[config.mk]
export PLATFORM = asap7
export DESIGN_NAME = wb_stage_pipe
export DESIGN_NICKNAME = d
export VERILOG_FILES = /design/src/rtl/wb_stage_pipe_pkg.sv /design/src/rtl/wb_stage_pipe_skid_slot.sv /design/src/rtl/wb_stage_pipe.sv
export SDC_FILE = /design/constraint.sdc
export NUM_CORES = 1
export LEC_CHECK = 0
export BUFFER_PORTS_ARGS = -buffer_cell BUFx2_ASAP7_75t_R
export CORE_ASPECT_RATIO = 0.5
export CORE_MARGIN = 1.2
export CORE_UTILIZATION = 50
export CORNER = WC
export CTS_CLUSTER_DIAMETER = 10
export DETAILED_ROUTE_END_ITERATION = 10
export PLACE_DENSITY = 0.88
export SLEW_MARGIN = 20
export SYNTH_ARGS = -nofsm -noshare
export SYNTH_HDL_FRONTEND = slang
export SYNTH_SLANG_ARGS = --single-unit
export TNS_END_PERCENT = 30
[constraint.sdc]
# times in ps, capacitances in fF
create_clock -name Clk -period 440 [get_ports Clk]
set_input_delay 0 -clock Clk [delete_from_list [all_inputs] [get_ports Clk]]
set_output_delay 0 -clock Clk [all_outputs]
set_load 3 [all_outputs]
[src/rtl/wb_stage_pipe_pkg.sv]
// Shared MEM/WB pipeline types: write-back payload, occupancy states, forwarding mux.
// Used by wb_stage_pipe; the WB_STAGE_SKID_EN build option lives in the top.
package wb_stage_pipe_pkg;

    localparam int WB_DATA_W  = 16;
    localparam int WB_IDX_W   = 4;
    // Widest data path fwd_select can serve; instances narrower than this zero-extend.
    localparam int MAX_DATA_W = 64;

    typedef struct packed {
        logic                 reg_write;
        logic                 memto_reg;
        logic [WB_DATA_W-1:0] data_out;
        logic [WB_DATA_W-1:0] result;
        logic [WB_IDX_W-1:0]  reg_write_index;
    } wb_payload_t;

    // Encoding equals {main_v, skid_v}, so the valid bits are the state register.
    typedef enum logic [1:0] {
        ST_EMPTY = 2'b00,
        ST_ONE   = 2'b10,
        ST_FULL  = 2'b11
    } wb_state_e;

    function automatic logic [MAX_DATA_W-1:0] fwd_select(
        input logic                  memto_reg,
        input logic [MAX_DATA_W-1:0] data_out,
        input logic [MAX_DATA_W-1:0] result
    );
        return memto_reg ? data_out : result;
    endfunction

endpackage

[src/rtl/wb_stage_pipe_skid_slot.sv]
// One pipeline slot: valid bit plus payload register with load and clear.
// Rst zeroes everything; clear only drops the valid bit.
module pipe_skid_slot #(
    parameter int W = 8
) (
    input  logic         Clk,
    input  logic         Rst,
    input  logic         load,
    input  logic         clear,
    input  logic [W-1:0] d,
    output logic         valid,
    output logic [W-1:0] q
);

    // NOTE: non-blocking assignments so every slot samples the pre-edge values of the others.
    always_ff @(posedge Clk) begin
        if (Rst) begin
            valid <= 1'b0;
            // NOTE: payload is reset too, so the held outputs read 0 after Rst, not stale data.
            q     <= '0;
        end else if (clear) begin
            valid <= 1'b0;
        end else if (load) begin
            valid <= 1'b1;
            q     <= d;
        end
    end

endmodule

[src/rtl/wb_stage_pipe.sv]
// MEM/WB stage register with valid/ready handshake, flush and forwarding view.
// Define WB_STAGE_SKID_EN for a two-entry skid buffer with registered InReady.
module wb_stage_pipe
    import wb_stage_pipe_pkg::*;
#(
    parameter int DATA_W       = WB_DATA_W,
    parameter int IDX_W        = WB_IDX_W,
    parameter bit HAS_ZERO_REG = 1'b1
) (
    input  logic              Clk,
    input  logic              Rst,
    input  logic              Flush,
    input  logic              InValid,
    output logic              InReady,
    input  logic              RegWrite2,
    input  logic              MemotoReg2,
    input  logic [DATA_W-1:0] DataOut2,
    input  logic [DATA_W-1:0] Result2,
    input  logic [IDX_W-1:0]  RegWriteIndex2,
    output logic              OutValid,
    input  logic              OutReady,
    output logic              RegWrite3,
    output logic              MemotoReg3,
    output logic [DATA_W-1:0] DataOut3,
    output logic [DATA_W-1:0] Result3,
    output logic [IDX_W-1:0]  RegWriteIndex3,
    output logic              FwdValid,
    output logic [IDX_W-1:0]  FwdIndex,
    output logic [DATA_W-1:0] FwdData
);

    // Same layout as wb_payload_t, at this instance's widths.
    typedef struct packed {
        logic              reg_write;
        logic              memto_reg;
        logic [DATA_W-1:0] data_out;
        logic [DATA_W-1:0] result;
        logic [IDX_W-1:0]  reg_write_index;
    } payload_t;

    payload_t in_pl;
    payload_t main_d;
    payload_t main_q;
    logic     main_v;
    logic     main_load;
    logic     main_clear;
    logic     in_fire;
    logic     out_fire;

    assign in_pl = '{
        reg_write:       RegWrite2,
        memto_reg:       MemotoReg2,
        data_out:        DataOut2,
        result:          Result2,
        reg_write_index: RegWriteIndex2
    };

    assign in_fire  = InValid & InReady & ~Flush;
    assign out_fire = main_v & OutReady;

`ifdef WB_STAGE_SKID_EN
    payload_t  skid_q;
    logic      skid_v;
    logic      skid_load;
    logic      skid_clear;
    logic      main_from_skid;
    wb_state_e state;

    // Registered ready: depends only on skid occupancy, never on OutReady.
    assign InReady = ~skid_v & ~Rst;

    always_comb begin
        // NOTE: every always_comb output gets a default first, so no path can infer a latch.
        main_load      = 1'b0;
        main_clear     = 1'b0;
        skid_load      = 1'b0;
        skid_clear     = 1'b0;
        main_from_skid = 1'b0;
        state          = wb_state_e'({main_v, skid_v});
        if (Flush) begin
            main_clear = 1'b1;
            skid_clear = 1'b1;
        end else begin
            case (state)
                ST_EMPTY: main_load = in_fire;
                ST_ONE: begin
                    if (in_fire && out_fire) begin
                        main_load = 1'b1;
                    end else if (in_fire) begin
                        skid_load = 1'b1;
                    end else if (out_fire) begin
                        main_clear = 1'b1;
                    end
                end
                ST_FULL: begin
                    if (out_fire) begin
                        main_load      = 1'b1;
                        main_from_skid = 1'b1;
                        skid_clear     = 1'b1;
                    end
                end
                default: skid_clear = 1'b1;  // skid without main: drop it and fall back to EMPTY
            endcase
        end
    end

    assign main_d = main_from_skid ? skid_q : in_pl;

    pipe_skid_slot #(.W($bits(payload_t))) u_skid (
        .Clk   (Clk),
        .Rst   (Rst),
        .load  (skid_load),
        .clear (skid_clear),
        .d     (in_pl),
        .valid (skid_v),
        .q     (skid_q)
    );
`else
    assign InReady    = (OutReady | ~main_v) & ~Rst;
    assign main_load  = in_fire;
    assign main_clear = Flush | (out_fire & ~in_fire);
    assign main_d     = in_pl;
`endif

    pipe_skid_slot #(.W($bits(payload_t))) u_main (
        .Clk   (Clk),
        .Rst   (Rst),
        .load  (main_load),
        .clear (main_clear),
        .d     (main_d),
        .valid (main_v),
        .q     (main_q)
    );

    assign OutValid       = main_v;
    assign RegWrite3      = main_q.reg_write & main_v;
    assign MemotoReg3     = main_q.memto_reg;
    assign DataOut3       = main_q.data_out;
    assign Result3        = main_q.result;
    assign RegWriteIndex3 = main_q.reg_write_index;

    // Forwarding sees the main slot only; a skid-held producer is covered by InReady=0.
    assign FwdValid = RegWrite3 & (!HAS_ZERO_REG || (main_q.reg_write_index != '0));
    assign FwdIndex = main_q.reg_write_index;
    assign FwdData  = DATA_W'(fwd_select(main_q.memto_reg,
                                         MAX_DATA_W'(main_q.data_out),
                                         MAX_DATA_W'(main_q.result)));

endmodule
==> results.toml, run 1 <==
[global_route]
gr-usage-m4 = 0.02551
grt_use_m3 = 0.1774
gr-usage-m2 = 0.1825
grt_pass1_wl_um = 1310
grt_pass1_vias = 2904
grt_usage = 0.08795
grt_overflow = 0
grt.busiest_layer = "M2"
grt_max_degree = 40

[timing]
fin_tns_setup_ps = 0
fin_skew_ps = 4.180
fin_crit_sh = 0.9151
finalHoldViolations = 0
rsz0062_at_grt = "no"
tightest_slew_ps = 235.5
fmax_mhz = 2484
setup_viol = 0
drv_slew = 0
slew_headroom = 0.2641
min_period_ps = 402.6

[floorplanning]
initial_core_util = 0.5332
dieWidth_um = 13.86
num_io_pins = 104
dieArea_um2 = 112.6
die_h_um = 8.128
core_um2 = 61.53
rows = 20

[synthesis]
synthAdderAreaFrac = 0
yosysTopAreaCell = "DFFHQNx1"
yosys_warnings = 1
avgSynthCellArea_um2 = 0.1097
netlist_area_um2 = 32.81
yosys-top-cells-area = "DFFHQNx1, BUFx2, AND4x1"
synth_ff_type = "DFFHQNx1"
syn_inst = 299
synth_common_cells = "BUFx2, NOR2x1, INVx1"
synth-compound-area-share = 0.1622
ys_seq_area_frac = 0.3467
ys_types = 14
synthArstFlopShare = 0
yosysTopAreaCellShare = 0.3467
synth_seq_cells = 39
synth_xor_area_frac = 0
synth-simple-area-share = 0.2844
syn-num-nets = 342
post-synth-top-count-cell = "BUFx2"
synth_comb_area_leader = "simple AND/OR/NAND/NOR gates"

[finish]
fin_nets = 473
diodes = 0
syn2layout_area_growth_pct = 33.07
fin_cells = 471
drive_above_1_share = 0.5429

[worst_setup_path]
crit_type = "reg2out"
startpoint_type = "flop"
rrSetupSlack_ps = 64
crit_required_ps = 440
arrival_ps = 403
crit_path_end_kind = "output pin"
path_max_fanout = 34

[clock_tree]
cts_tree = "done"
htreeDepth = 2
cts-root-buf = "BUFx4"
path_clk_slew_ps = 33
clk_path_buf_depth = 2
postCtsSetupRepairBufs = 0
clock-sinks = 39
clk_latency_ps = 79
cts_buffers = 5

[run]
max_cap_violations = 0

[placed_design]
port-buffer-count = 103
hpwl_um = 554.7
gp_congestion = 0.5508
dp_cells = 381

[pwr]
vdd_drop_max_uv = 2012
combPwrFrac = 0.282
p_sw_frac = 0.2876
p_int_uw = 145.5
seqPwrFrac = 0.460
p_leak_nw = 599.5
p_per_area_nw_per_um2 = 4698
switching_power_uw = 58.98
pwr-share-clk = 0.258

[route]
finalWirelength_um = 808
drt-initial-drc-count = 52
vias = 2969
wire_per_inst_um = 1.715
drc = 0
ant_nets = 0
vias_per_cell = 6.304
dr.pass1.iters = 5

[hold_path]
hp-class = "in2reg"

[outcome]
status = "complete, no violations"
[kinds of logic (layout without fill, tap and decap cells)]
kind of cell | count (synthesis) | count (layout)
compound gates | 55 | 55
buf+inv | 105 | 237
flops | 39 | 39
simple gates | 100 | 100
[layout make-up]
cell class                 instances  area [um2]
clock buffer                       8      0.8602
fill                             279       17.88
inverter                          40       1.750
multi-input combinational        155       14.65
sequential                        39       11.39
tap                               40       1.166
timing repair buffer             189       13.84
[cell usage in the layout (no fill, tap or decap)]
cell	Yosys	routed
BUFx4	0	5
OR3x1	1	1
BUFx3	5	1
OR2x2	1	1
BUFx10	0	1
OR4x1	1	1
AO21x2	18	18
NAND2x1	16	16
DFFHQNx2	0	1
DFFHQNx1	39	38
BUFx5	0	1
OA21x2	17	17
AND4x1	39	39
AO21x1	20	20
BUFx2	57	189
NOR2x1	42	42
INVx1	40	40
[registers in the layout (all words and copies together), names as in the netlist]
signal,count
u_main.q,38
u_main.valid,1
[metrics by stage]
step | worst slack [ps] | hold slack (ps) | total power, mW | cell area [um2] | utilization
finish | 37.36 | 10.04 | 0.2051 | 43.65 | 0.7095
global route | 23.85 | 10.39 | 0.2111 | 43.65 | 0.7095
detailed placement | 92.36 | 55.77 | 0.1455 | 36.81 | 0.5983
global placement | 97.27 | 55.26 | 0.1449 | 36.81 | 0.5983
floorplan | 121.6 | 28.58 | 0.1345 | 32.81 | -
CTS | 38.02 | 7.045 | 0.2051 | 43.65 | 0.7095
[worst max-delay path: stages (launching register included)]
cell and delay, ps:
DFFHQNx2 187, NAND2x1 53, OA21x2 40, BUFx2 36
[routing by layer]
metal / wire length (um) / up-vias
M5: 69 / 0
M1: - / 1189
M2: 278 / 1459
M4: 72 / 83
M3: 387 / 238
M7: 0 / -
M6: 0 / 0
[repair_timing]
item | in CTS | in global routing
endpoints found under the setup margin | 0 | 0
hold buffers | 82 | 0
endpoints found under the hold margin | 39 | 0
gates resized for setup | 0 | 0
[worst paths after layout]
path,startpoint,endpoint,cells after the start
worst max register to register,u_main.valid$_SDFFE_PP0P_,u_main.q[19]$_SDFFE_PP0P_,4
worst max-delay path,u_main.q[36]$_SDFFE_PP0P_,FwdData[9],3
worst min-delay path,Rst,u_main.q[35]$_SDFFE_PP0P_,4
worst min register to register,u_main.q[27]$_SDFFE_PP0P_,u_main.q[27]$_SDFFE_PP0P_,2
[power by group through the flow]
stage	clock network (mW)	logic [mW]	registers (mW)
6_report	0.0529	0.0578	0.0944
2_1_floorplan	0	0.0390	0.0955
5_1_grt	0.0559	0.0605	0.0947
4_1_cts	0.0532	0.0575	0.0943
3_5_place_dp	0	0.0480	0.0975
3_3_place_gp	0	0.0475	0.0974
(Power assumes the default switching activity.)
==> inputs of run 2 (changes only) <==
- PLACE_DENSITY: 0.88 -> 0.86
==> run 2 against run 1 <==
  * Clock skew fell by 0.29 ps
  * Routed wire length rose by 1.6%
  * Worst hold slack got worse by 2.5 ps
  * Core utilization rose by 0.26 points
  * Global-route usage rose by 0.22 points
  * Sequential power barely moved
  * Register-to-register slack got worse by 4 ps
  * Worst setup slack got worse by 12 ps
  * Combinational power rose by 0.7%
  * Clock power rose by 4.5%
==> results.toml, run 2 (synthesized netlist as in run 1, its figures left out) <==
[outcome]
status = "complete, no violations"

[worst_setup_path]
cp_num_buf_inv = 1
path_delay_family = "flip-flops"
slowest_delay_ps = 188
r2r-end = "u_main.q[20]$_SDFFE_PP0P_"
rrSetupSlack_ps = 60
cp_cell_sequence = "NAND2x1 > OA21x2 > BUFx2"
rr_worst_depth = 4
slowest_stage = "DFFHQNx2"
crit_required_ps = 440
startpoint_type = "flop"
reg2reg_from = "u_main.valid$_SDFFE_PP0P_"
crit_type = "reg2out"
crit_path_end_kind = "output pin"
path_max_fanout = 34
arrival_ps = 415

[hold_path]
hp-class = "in2reg"
min_to = "u_main.q[20]$_SDFFE_PP0P_"
hold_start = "Rst"
whs_path_depth = 4

[clock_tree]
clk_latency_ps = 80
postCtsSetupRepairBufs = 0
htreeDepth = 2
cts.repair.resized = 0
cts-root-buf = "BUFx4"
clock-sinks = 39
path_clk_slew_ps = 35
cts_tree = "done"
clk_path_buf_depth = 2
cts_buffers = 5

[floorplanning]
rows = 20
dieArea_um2 = 112.6
die_h_um = 8.128
core_um2 = 61.53
initial_core_util = 0.5332
dieWidth_um = 13.86
num_io_pins = 104

[route]
vias_per_cell = 6.315
drt-initial-drc-count = 45
vias = 2987
dr.pass1.iters = 4
drc = 0
finalWirelength_um = 821
wire_per_inst_um = 1.736
ant_nets = 0

[global_route]
gr-usage-m2 = 0.1809
grt_max_degree = 40
grt_use_m3 = 0.1874
grt_pass1_wl_um = 1340
grt_pass1_vias = 2974
grt.busiest_layer = "M3"
gr-usage-m4 = 0.02446
grt_overflow = 0
grt_usage = 0.09012

[placed_design]
hpwl_um = 551.4
port-buffer-count = 103
gp_congestion = 0.5668
place_ws_ps = 93.58

[finish]
syn2layout_area_growth_pct = 33.56
fin_nets = 475
fillerInstances = 290
drive_above_1_share = 0.5450
final_cell_mix = "BUFx2, NOR2x1, INVx1"
largest_reg_flops = 38
largest_register = "u_main.q"
largest_registers = "u_main.q x38, u_main.valid x1"
final_common_cell = "BUFx2"
diodes = 0

[timing]
drv_slew = 0
slew_headroom = 0.2442
fin_tns_setup_ps = 0
fin_crit_sh = 0.9425
finalHoldViolations = 0
setup_slack_ps = 25.32
min_period_ps = 414.7
fmax_mhz = 2412
tightest_slew_ps = 241.9
fin_skew_ps = 3.891
rsz0062_at_grt = "no"
setup_viol = 0

[pwr]
p_leak_nw = 602.8
vdd_drop_max_uv = 2055
p_per_area_nw_per_um2 = 4741

[run]
max_cap_violations = 0
run 2: changes by cell type in the layout (fill, tap and decap cells not counted), sizes merged:
cell,previous run,this run
BUF,197,198
INV,40,41
run 2: metal layers:
metal | up-vias | wire length, um
M7 | - | 0
M6 | 0 | 0
M5 | 0 | 74
M4 | 89 | 68
M3 | 241 | 401
M2 | 1464 | 277
M1 | 1193 | -
run 2: how the worst max path moves through the flow:
stage | start | to | slack [ps] | cells past startpoint
3_5_place_dp | u_main.valid$_SDFFE_PP0P_ | u_main.q[20]$_SDFFE_PP0P_ | 94 | 3
2_1_floorplan | u_main.valid$_SDFFE_PP0P_ | u_main.q[0]$_SDFFE_PP0P_ | 122 | 5
6_report | u_main.q[36]$_SDFFE_PP0P_ | FwdData[9] | 25 | 3
4_1_cts | u_main.q[36]$_SDFFE_PP0P_ | FwdData[9] | 36 | 3
3_3_place_gp | u_main.valid$_SDFFE_PP0P_ | u_main.q[26]$_SDFFE_PP0P_ | 100 | 3
5_1_grt | u_main.q[36]$_SDFFE_PP0P_ | FwdData[9] | 14 | 3
run 2: cell type report:
class                   count  area, um2  share of cell area
clock buffers               7     0.8311             0.01897
repair buffers            191      13.95              0.3185
multi-input cells         155      14.65              0.3344
inverters                  40      1.750             0.03993
flip-flops and latches     39      11.39              0.2599
well taps                  40      1.166             0.02662
clock inverters             1    0.07290            0.001664
run 2: worst reg2reg max path, stage by stage (launching register included):
cell and delay [ps]:
DFFHQNx1 107, OR2x2 126, AND4x1 80, AO21x1 27, BUFx2 26
run 2: where the power goes:
group	leakage [nW]	switching (mW)	internal, mW	total, mW
combinational	483	0.0276	0.0300	0.0582
clock	15.4	0.0279	0.0275	0.0553
sequential	105	0.00564	0.0885	0.0942
total	603	0.0611	0.146	0.208
run 2: per-stage QoR:
stage               instances  cell area, um2  power, mW  hold slack [ps]  utilization
global route              473           43.81     0.2133            8.518       0.7121
CTS                       473           43.81     0.2070            5.742       0.7121
floorplan                 299           32.81     0.1345            28.58            -
global placement          382           36.86     0.1448            54.97       0.5991
finish                    473           43.81     0.2077            7.550       0.7121
detailed placement        382           36.86     0.1454            55.68       0.5991
run 2: repair_timing:
action                                  CTS  global route
endpoints found under the setup margin    0             0
hold buffers                             83             0
hold endpoints to repair                 39             0
==> inputs of run 3 (changes only) <==
- PLACE_DENSITY: 0.86 -> 0.82
==> run 3 against run 2 <==
  * Critical path depth is 1 higher
  * Core utilization up 0.59 points
  * First-iteration DRC count up 73%
  * Worst setup slack improved by 8.2 ps
  * Sequential power down 0.5%
  * Sequential share of layout area shrank 0.21 points
  * Maximum frequency rose by 2.0%
  * Clock-buffer cell count did not move
  * Die area is the same
  * Largest power group unchanged
==> results.toml, run 3 (synthesized netlist as in run 1, its figures left out) <==
[pwr]
combPwrFrac = 0.285
vdd_drop_max_uv = 1886
p_per_area_nw_per_um2 = 4730
power_uw = 209.0
seqPwrFrac = 0.448
p_int_uw = 146.4
p_leak_nw = 612.2
pwr-share-clk = 0.266
p_sw_frac = 0.2964
switching_power_uw = 61.94

[hold_path]
hold_start = "DataOut2[5]"
whs_path_depth = 5
hp-class = "in2reg"
min_to = "u_main.q[25]$_SDFFE_PP0P_"

[floorplanning]
dieArea_um2 = 112.6
dieWidth_um = 13.86
rows = 20
num_io_pins = 104
initial_core_util = 0.5332
core_um2 = 61.53
die_h_um = 8.128

[route]
drc = 0
drt-m2-wl_um = 303
vias_per_cell = 6.398
dr.pass1.iters = 3
finalWirelength_um = 877
vias = 3052
dr_wl_m3_um = 410
ant_nets = 0
wire_per_inst_um = 1.839
drt-initial-drc-count = 78
wl_m4_um = 91

[timing]
tightest_slew_ps = 213.0
setup_slack_ps = 33.54
drv_slew = 0
fin_skew_ps = 4.200
rsz0062_at_grt = "no"
finalHoldViolations = 0
setup_viol = 0
min_period_ps = 406.5
slew_headroom = 0.3342
fin_crit_sh = 0.9238
fin_tns_setup_ps = 0
fmax_mhz = 2460

[finish]
largest_reg_flops = 38
fillerInstances = 300
final_cell_mix = "BUFx2, NOR2x1, INVx1"
final_common_cell = "BUFx2"
drive_above_1_share = 0.5492
fin_nets = 479
multiInputGateArea_um2 = 14.65
register_area_um2 = 11.39
syn2layout_area_growth_pct = 34.67
largest_registers = "u_main.q x38, u_main.valid x1"
largest_register = "u_main.q"
diodes = 0

[clock_tree]
cts.repair.resized = 0
cts-root-buf = "BUFx4"
postCtsSetupRepairBufs = 0
clk_latency_ps = 81
clk_path_buf_depth = 2
htreeDepth = 2
clock-sinks = 39
cts_tree = "done"
cts_buffers = 5
path_clk_slew_ps = 37

[global_route]
grt_pass1_wl_um = 1370
grt_usage = 0.09397
grt_max_degree = 40
grt_overflow = 0
grt_pass1_vias = 2927

[placed_design]
hpwl_um = 568.2
place_ws_ps = 92.96
gp_congestion = 0.5498
port-buffer-count = 103

[worst_setup_path]
r2r-end = "u_main.q[22]$_SDFFE_PP0P_"
rrSetupSlack_ps = 52
reg2reg_from = "u_main.valid$_SDFFE_PP0P_"
arrival_ps = 406
path_max_fanout = 18
rr_worst_depth = 4
cp-startpoint = "u_main.q[36]$_SDFFE_PP0P_"
crit_path_end_kind = "output pin"
startpoint_type = "flop"
crit_required_ps = 440
crit_type = "reg2out"

[outcome]
status = "complete, no violations"

[run]
max_cap_violations = 0
run 3: changes by cell type in the layout (fill, tap and decap cells not counted):
cell	previous run	this run
BUFx2	189	192
BUFx6f	0	1
run 3: stage by stage:
step / cells / utilization / area (um2) / hold slack (ps)
finish: 477 / 0.7180 / 44.18 / 15.77
global route: 477 / 0.7180 / 44.18 / 15.05
CTS: 477 / 0.7180 / 44.18 / 13.83
detailed placement: 383 / 0.6014 / 37.00 / 55.37
global placement: 383 / 0.6014 / 37.00 / 54.78
floorplan: 299 / - / 32.81 / 28.58
run 3: worst max-delay path by stage:
stage | endpoint | slack [ps]
CTS | FwdData[12] | 40
finish | FwdData[12] | 34
global route | FwdData[12] | 22
global placement | u_main.q[19]$_SDFFE_PP0P_ | 101
floorplan | u_main.q[0]$_SDFFE_PP0P_ | 122
detailed placement | u_main.q[5]$_SDFFE_PP0P_ | 93
run 3: layout make-up:
cell class                      instances  share of cell area
Multi-Input combinational cell        155              0.3317
Timing Repair Buffer                  195              0.3241
Sequential cell                        39              0.2578
Inverter                               40             0.03960
Tap cell                               40             0.02640
Clock buffer                            7             0.01881
Clock inverter                          1            0.001650
run 3: critical path, cell delays in order, from the launching register on:
cell	delay, ps
DFFHQNx2	155
BUFx6f	64
NAND2x1	31
OA21x2	36
BUFx2	36
run 3: timing repair:
action	in CTS	in global routing
setup endpoints to repair	0	0
endpoints found under the hold margin	39	0
hold buffers	86	0
run 3: routing by layer:
metal / GRT usage / share of wire / vias up
M1: - / - / 1201
M2: 0.1886 / 0.35 / 1518
M5: 0.04910 / 0.081 / 0
M4: 0.03494 / 0.10 / 82
M7: 0 / 0 / -
M3: 0.1882 / 0.47 / 251
M6: 0 / 0 / 0
run 3: power by group through the flow:
stage	clock network (mW)	registers (mW)	logic (mW)
3_5_place_dp	0	0.0969	0.0489
3_3_place_gp	0	0.0967	0.0485
4_1_cts	0.0546	0.0937	0.0590
5_1_grt	0.0580	0.0940	0.0622
6_report	0.0556	0.0937	0.0597
2_1_floorplan	0	0.0955	0.0390
